[src/rtl/serial_vector_loader.sv]
// Bit-serial frame receiver: shifts WIDTH bits MSB first, checks optional even parity,
// and presents the assembled vector on a valid/ready handshake held until accepted.
module serial_vector_loader #(
  parameter int WIDTH  = 3,
  parameter bit PARITY = 1'b1
) (
  input  logic             clk,
  input  logic             rst,
  input  logic             i_sin_start,
  input  logic             i_sin_valid,
  input  logic             i_sin_bit,
  input  logic             i_out_ready,
  output logic             o_out_valid,
  output logic [WIDTH-1:0] o_out_data,
  output logic             o_parity_err,
  output logic             o_busy
);

  localparam int CW = $clog2(WIDTH + 1);

  typedef enum logic [1:0] {
    S_IDLE  = 2'd0,
    S_SHIFT = 2'd1,
    S_PAR   = 2'd2,
    S_HOLD  = 2'd3
  } state_t;

  state_t           r_state;
  state_t           w_state_next;
  logic [WIDTH-1:0] r_shreg;
  logic [WIDTH-1:0] w_shifted;
  logic [WIDTH-1:0] r_out_data;
  logic [CW-1:0]    r_count;
  logic             r_acc;
  logic             r_out_valid;
  logic             r_parity_err;
  logic             r_busy;
  logic             w_last_bit;
  logic             w_parity_ok;
  logic             w_clear;
  logic             w_shift;
  logic             w_load;
  logic             w_perr;

  // A one-bit frame has no older bits to keep; the new bit is the whole vector.
  generate
    if (WIDTH == 1) begin : g_shift_w1
      assign w_shifted = i_sin_bit;
    end else begin : g_shift_wn
      assign w_shifted = {r_shreg[WIDTH-2:0], i_sin_bit};
    end
  endgenerate

  assign w_last_bit  = (r_count == CW'(WIDTH - 1));
  assign w_parity_ok = (i_sin_bit == r_acc);

  always_ff @(posedge clk or posedge rst) begin
    if (rst) begin
      r_state <= S_IDLE;
    end else begin
      r_state <= w_state_next;
    end
  end

  always_comb begin
    w_state_next = r_state;
    case (r_state)
      S_IDLE: begin
        if (i_sin_start) w_state_next = S_SHIFT;
      end
      S_SHIFT: begin
        if (i_sin_start) w_state_next = S_SHIFT;
        else if (i_sin_valid && w_last_bit) w_state_next = PARITY ? S_PAR : S_HOLD;
      end
      S_PAR: begin
        if (i_sin_start) w_state_next = S_SHIFT;
        else if (i_sin_valid) w_state_next = w_parity_ok ? S_HOLD : S_IDLE;
      end
      S_HOLD: begin
        if (r_out_valid && i_out_ready) w_state_next = S_IDLE;
      end
      default: w_state_next = S_IDLE;
    endcase
  end

  // Start strobes are only honoured outside HOLD, where they also override sin_valid.
  always_comb begin
    w_clear = i_sin_start && (r_state != S_HOLD);
    w_shift = (r_state == S_SHIFT) && i_sin_valid && !i_sin_start;
    w_load  = (w_shift && w_last_bit && !PARITY) ||
              ((r_state == S_PAR) && i_sin_valid && !i_sin_start && w_parity_ok);
    w_perr  = PARITY && (r_state == S_PAR) && i_sin_valid && !i_sin_start && !w_parity_ok;
  end

  always_ff @(posedge clk or posedge rst) begin
    if (rst) begin
      r_shreg      <= '0;
      r_count      <= '0;
      r_acc        <= 1'b0;
      r_out_data   <= '0;
      r_out_valid  <= 1'b0;
      r_parity_err <= 1'b0;
      r_busy       <= 1'b0;
    end else begin
      if (w_clear) begin
        r_shreg <= '0;
        r_count <= '0;
        r_acc   <= 1'b0;
      end else if (w_shift) begin
        r_shreg <= w_shifted;
        r_count <= r_count + 1'b1;
        r_acc   <= r_acc ^ i_sin_bit;
      end
      if (w_load) begin
        r_out_data <= (r_state == S_PAR) ? r_shreg : w_shifted;
      end
      r_out_valid  <= (w_state_next == S_HOLD);
      r_parity_err <= w_perr;
      r_busy       <= (w_state_next == S_SHIFT) || (w_state_next == S_PAR);
    end
  end

  assign o_out_valid  = r_out_valid;
  assign o_out_data   = r_out_data;
  assign o_parity_err = r_parity_err;
  assign o_busy       = r_busy;

endmodule

[config.mk]
export PLATFORM = asap7
export DESIGN_NAME = serial_vector_loader
export DESIGN_NICKNAME = d
export VERILOG_FILES = /design/src/rtl/serial_vector_loader.sv
export SDC_FILE = /design/constraint.sdc
export NUM_CORES = 1
export LEC_CHECK = 0
export ABC_AREA = 1
export BUFFER_PORTS_ARGS = -buffer_cell BUFx2_ASAP7_75t_R
export CORE_MARGIN = 1.5
export CORE_UTILIZATION = 50
export CORNER = BC
export CTS_CLUSTER_DIAMETER = 10
export DETAILED_ROUTE_END_ITERATION = 16
export PLACE_DENSITY = 0.78
export SKIP_LAST_GASP = 1
export SYNTH_ARGS = -nofsm -noshare
export SYNTH_HDL_FRONTEND = slang
export SYNTH_SLANG_ARGS = --single-unit
[constraint.sdc]
# times in ps, capacitances in fF
create_clock -name clk -period 185 [get_ports clk]
set_clock_uncertainty 20 [all_clocks]
set_input_delay 37 -clock clk [delete_from_list [all_inputs] [get_ports clk]]
set_output_delay 37 -clock clk [all_outputs]
set_load 0.5 [all_outputs]
==> flow_summary.yaml, run 1 <==
cts:
  cts-root-buf: "BUFx2"
  cts_tree: "done"
  clock_latency_ps: 30
  clockBufferDepth: 2
  clk_pin_slew_ps: 17
  h-tree-depth: 1
  cts_buffers: 3
  cts.sinks: 14
timing:
  slew-limit-headroom: 0.741
  rsz0062_at_grt: "false"
  fin_crit_sh: 0.949
  fin_crit_ps: 176
  tns_ps: 0
  hold_viol: 0
  clock.fmax_mhz: 5690
  setup_viol: 0
  tightest_slew_ps: 83.0
  finalMaxSlewViolations: 0
floorplanning:
  io-pin-count: 12
  dieWidth_um: 7.87
  die-area_sq_um: 61.9
  die_h_um: 7.87
  coreArea_sq_um: 22.1
  start_util: 0.537
  fp-row-count: 17
final_layout:
  ff_latch_area_sq_um: 5.31
  final_core_util: 0.674
  area_growth_pct: 25.5
  stdcell_count: 154
  final_nets: 128
  fill_cells: 134
  drive_gt1_frac: 0.250
  diodes: 0
  multi_input_area_sq_um: 5.47
  finalInstanceArea_sq_um: 14.9
synth:
  synth_fa_ha_area_frac: 0
  syn_inst: 89
  synth_cell_types: 20
  synth_simple_gate_area_frac: 0.269
  yosysSeqAreaShare: 0.448
  postSynthAreaPerCell_sq_um: 0.133
  syn_area_sq_um: 11.9
  synth_xor_area_frac: 0.0135
  ys_seq_elements: 14
  synth_comb_area_leader: "simple AND/OR/NAND/NOR gates"
  synth_compound_area_frac: 0.171
  ys_warn_count: 1
pwr:
  power.density_nw_per_um2: 22900
  seqPwrFrac: 0.380
  p_clk_frac: 0.165
  power.total_uw: 340
  leakage_uw: 0.00732
  p_sw_frac: 0.413
  worst_ir_drop_vdd_v: 0.00709
  p_int_uw: 199
  p_switching_uw: 141
  pwr-share-comb: 0.455
route:
  avgViaCountPerCell: 4.96
  firstDrtPassIters: 2
  ant_nets: 0
  via_count: 764
  drt-total-wl_um: 189
  routedWlPerCell_um: 1.23
  drtIter0Drc: 10
  drc: 0
setup_path:
  reg2reg_depth: 6
  critPathKind: "flop to flop"
  startpoint_type: "flop"
  worstPathArrival_ps: 173
  startpoint: "r_state[1]"
  regToRegStartpoint: "r_state[1]"
  r2r_end: "o_out_data[2]"
  crit_path_end_kind: "flop"
  timing.critical_path.to: "o_out_data[2]"
  cp.required_ps: 182
  rrSetupSlack_ps: 9
  cp_max_fo: 6
global_routing:
  gr-total-overflow: 0
  grt_pass1_wl_um: 328
  grt_start_max_net_pins: 15
  grtUsageTotal: 0.0427
  grt_pass1_vias: 810
placement:
  dpl.hpwl_um: 163
  numPortBuffers: 11
  place_area_sq_um: 14.4
  gp_congestion: 0.475
  place_inst: 150
hold_path:
  hp-class: "input port to asynchronous set/reset pin"
job:
  cap_violations: 0
run_status:
  outcome: "finished clean"
-- state kept, by name, indices dropped and copies added (netlist names) --
name and cells:
r_shreg 3, r_state 2, o_parity_err 1, o_busy 1, o_out_data 3, r_count 2, o_out_valid 1, r_acc 1
-- layout by cell type, fill, tap and decap left out --
cell and instances:
BUFx2 14, NAND2x2 3, OA21x2 3, BUFx6f 1, NOR2x2 1, OAI21x1 4, AND3x1 4, NAND3x1 1
NAND2x1 11, XOR2x2 1, OR2x6 1, BUFx3 4, AOI21x1 3, OAI22x1 2, AO22x1 2, INVx1 19
INVx2 1, AO21x1 4, NOR2x1 12, DFFASRHQNx1 14, TIEHIx1 14, INVx4 1
-- kinds of logic after synthesis --
logic type,after synthesis
AOI/OAI and AO/OA,18
DFF,14
and+or+nand+nor,33
xor gates and xnor gates,1
buffers and inverters,22
other,1
-- through the flow --
step                      worst slack (ps)  hold slack, ps
after floorplan                       1.51            16.3
after global placement                10.0            17.6
after detailed placement              7.90            17.8
after CTS                             4.46            2.73
after global routing                  4.30            2.00
final                                 9.38            2.89
-- Yosys cell counts --
cell	number	area share
NOR2x1	12	0.089
TIEHIx1	1	0.0037
AOI21x1	3	0.030
AND3x1	4	0.030
NAND2x2	3	0.037
INVx1	19	0.070
BUFx6f	1	0.012
NAND3x1	1	0.014
AO22x1	2	0.022
AO21x1	4	0.030
DFFASRHQNx1	14	0.45
NOR2x2	1	0.012
XOR2x2	1	0.014
OAI21x1	4	0.039
OR2x2	1	0.0074
INVx4	1	0.0074
OA21x2	3	0.026
INVx2	1	0.0049
NAND2x1	11	0.081
OAI22x1	2	0.025
-- critical path, cell delays in order (launching register included) --
cell and delay, ps:
DFFASRHQNx1 53, BUFx6f 19, NOR2x2 12, BUFx3 20
NOR2x1 8, AO21x1 19, OAI21x1 10
-- cell type report --
class	count	share of cell area
timing repair buffer	16	0.0873
tie	14	0.0412
inverter	21	0.0657
multi-input combinational	52	0.368
sequential	14	0.357
clock buffer	3	0.0147
tap	34	0.0667
-- metal layers --
| metal | up-vias | global-route usage | wire length, um |
|---|---|---|---|
| M7 | - | 0 | 0 |
| M6 | 0 | 0 | 0 |
| M5 | 0 | 0.0168 | 7 |
| M4 | 8 | 0.0151 | 12 |
| M3 | 17 | 0.0932 | 96 |
| M2 | 420 | 0.0820 | 73 |
| M1 | 319 | - | - |
-- worst min path at each step --
stage | startpoint | to | cells past startpoint | slack [ps]
2_1_floorplan | r_shreg[2] | r_shreg[2] | 1 | 16
3_3_place_gp | r_shreg[2] | r_shreg[2] | 1 | 18
3_5_place_dp | r_shreg[2] | r_shreg[2] | 1 | 18
4_1_cts | i_sin_bit | r_shreg[0] | 2 | 3
5_1_grt | i_sin_bit | r_shreg[0] | 2 | 2
6_report | rst | o_out_data[0] | 2 | 3
-- power by group through the flow --
stage	sequential (uW)	clock, uW	combinational (uW)
4_1_cts	131	57.0	149
3_5_place_dp	133	0	148
5_1_grt	130	60.0	162
2_1_floorplan	131	0	114
3_3_place_gp	132	0	146
6_report	129	56.2	155
-- timing repair --
item                                    in CTS  in global routing
setup buffers                                0                  1
endpoints found under the setup margin       0                  4
hold buffers                                 0                  0
gates resized for setup                      0                  1
(Power assumes the default switching activity.)
==> inputs of run 2 (changes only) <==
MAX_ROUTING_LAYER = M5   (was default)
RECOVER_POWER = 25   (was default)
==> run 2 against run 1 <==
Net effect:
- first-iteration DRC count shrank 70%
- setup slack lost 2.5 ps
- die area is the same
- maximum frequency shrank 1.4%
- combinational power shrank 5%
- sequential cell count is the same
- critical path depth is the same
- register-to-register slack lost 3 ps
- routed wire length grew 0.53%
- sequential power is essentially flat
- critical endpoint is now r_shreg[1]
- largest power group unchanged
==> flow_summary.yaml, run 2 (synthesis gave the netlist of run 1 again) <==
run_status:
  outcome: "finished clean"
route:
  drt-total-wl_um: 190
  firstDrtPassIters: 2
  m3_length_um: 97
  wl_m4_um: 14
  ant_nets: 0
  via_count: 769
  drtIter0Drc: 3
  drc: 0
  m2Wirelength_um: 72
  avgViaCountPerCell: 4.99
  routedWlPerCell_um: 1.23
placement:
  place_inst: 150
  post-place-ws_ps: 8.04
  numPortBuffers: 11
  dpl.hpwl_um: 158
  gp_congestion: 0.522
timing:
  holdWs_ps: 1.22
  setup_ws_ps: 6.86
  tightest_slew_ps: 83.7
  slew-limit-headroom: 0.738
  setup_viol: 0
  finalMaxSlewViolations: 0
  rsz0062_at_grt: "false"
  tns_ps: 0
  hold_viol: 0
  clock.fmax_mhz: 5610
  fin_crit_sh: 0.963
  fin_crit_ps: 178
final_layout:
  final_cell_mix: "INVx1, BUFx2, DFFASRHQNx1, TIEHIx1, NOR2x1"
  final_nets: 127
  drive_gt1_frac: 0.250
  area_growth_pct: 25.7
  diodes: 0
  fill_cells: 128
  stdcell_count: 154
  layout_commonest_cell: "INVx1"
floorplanning:
  fp-row-count: 17
  start_util: 0.537
  die-area_sq_um: 61.9
  die_h_um: 7.87
  coreArea_sq_um: 22.1
  dieWidth_um: 7.87
  io-pin-count: 12
job:
  cap_violations: 0
setup_path:
  rrSetupSlack_ps: 7
  cp_max_fo: 4
  cp.required_ps: 184
  worstPathArrival_ps: 177
  critPathKind: "flop to flop"
  crit_path_end_kind: "flop"
  startpoint_type: "flop"
global_routing:
  grtUsageTotal: 0.0561
  grt_pass1_wl_um: 332
  grt_pass1_vias: 816
  grt_start_max_net_pins: 15
  gr-total-overflow: 0
cts:
  cts.sinks: 14
  h-tree-depth: 1
  clockBufferDepth: 2
  clock_latency_ps: 31
  cts_tree: "done"
  clk_pin_slew_ps: 20
  cts_setup_buffers: 0
  cts-root-buf: "BUFx2"
  cts_buffers: 3
pwr:
  power.density_nw_per_um2: 24300
  power.total_uw: 362
  leakage_uw: 0.00718
  worst_ir_drop_vdd_v: 0.00944
hold_path:
  hp-class: "input port to asynchronous set/reset pin"
[run 2: cell types whose count changed in the layout (fill, tap and decap cells not counted)]
cell / delta
BUFx6f: -1
BUFx8: +1
[run 2: routing by layer]
| metal | global-route usage | up-vias | share of wire |
|---|---|---|---|
| M1 | - | 318 | - |
| M2 | 0.0821 | 411 | 0.38 |
| M3 | 0.0937 | 32 | 0.51 |
| M4 | 0.0158 | 8 | 0.074 |
| M5 | 0.0168 | 0 | 0.037 |
| M6 | - | 0 | 0 |
| M7 | - | - | 0 |
[run 2: report_power, final]
part / total (uW) / switching (uW) / internal [uW]
combinational: 148 / 84.9 / 62.8
clock: 84.1 / 38.0 / 46.1
sequential: 130 / 20.0 / 110
[run 2: worst paths after layout]
check / startpoint / end / depth (start not counted)
max in group asynchronous: rst / r_count[0] / 2
min in group clk: i_sin_bit / r_shreg[0] / 2
worst min-delay path: rst / o_out_data[0] / 2
worst min register to register: r_shreg[2] / r_shreg[2] / 1
worst max register to register: r_state[1] / r_shreg[1] / 6
worst max-delay path: r_state[1] / r_shreg[1] / 6
[run 2: critical path, stage by stage (launching register included)]
cell and delay, ps:
DFFASRHQNx1 59, INVx2 14, NOR2x1 13, NAND2x1 22
NAND2x2 9, INVx1 10, AO22x1 17
[run 2: timing repair]
item	CTS	global route
setup endpoints to repair	0	1
resized for setup	0	1
hold buffers	0	0
[run 2: stage by stage]
| step | utilization | area [sq um] |
|---|---|---|
| after CTS | 0.672 | 14.8 |
| after global routing | 0.675 | 14.9 |
| final | 0.675 | 14.9 |
| after global placement | 0.654 | 14.4 |
| after floorplan | - | 12.4 |
| after detailed placement | 0.654 | 14.4 |
[run 2: area by class of cell]
cell class | count | area [sq um] | area share
inverter | 21 | 0.977 | 0.0656
tap | 34 | 0.991 | 0.0665
multi-input combinational | 52 | 5.47 | 0.367
tie | 14 | 0.612 | 0.0411
sequential | 14 | 5.31 | 0.356
timing repair buffer | 15 | 1.15 | 0.0773
clock buffer | 4 | 0.394 | 0.0264
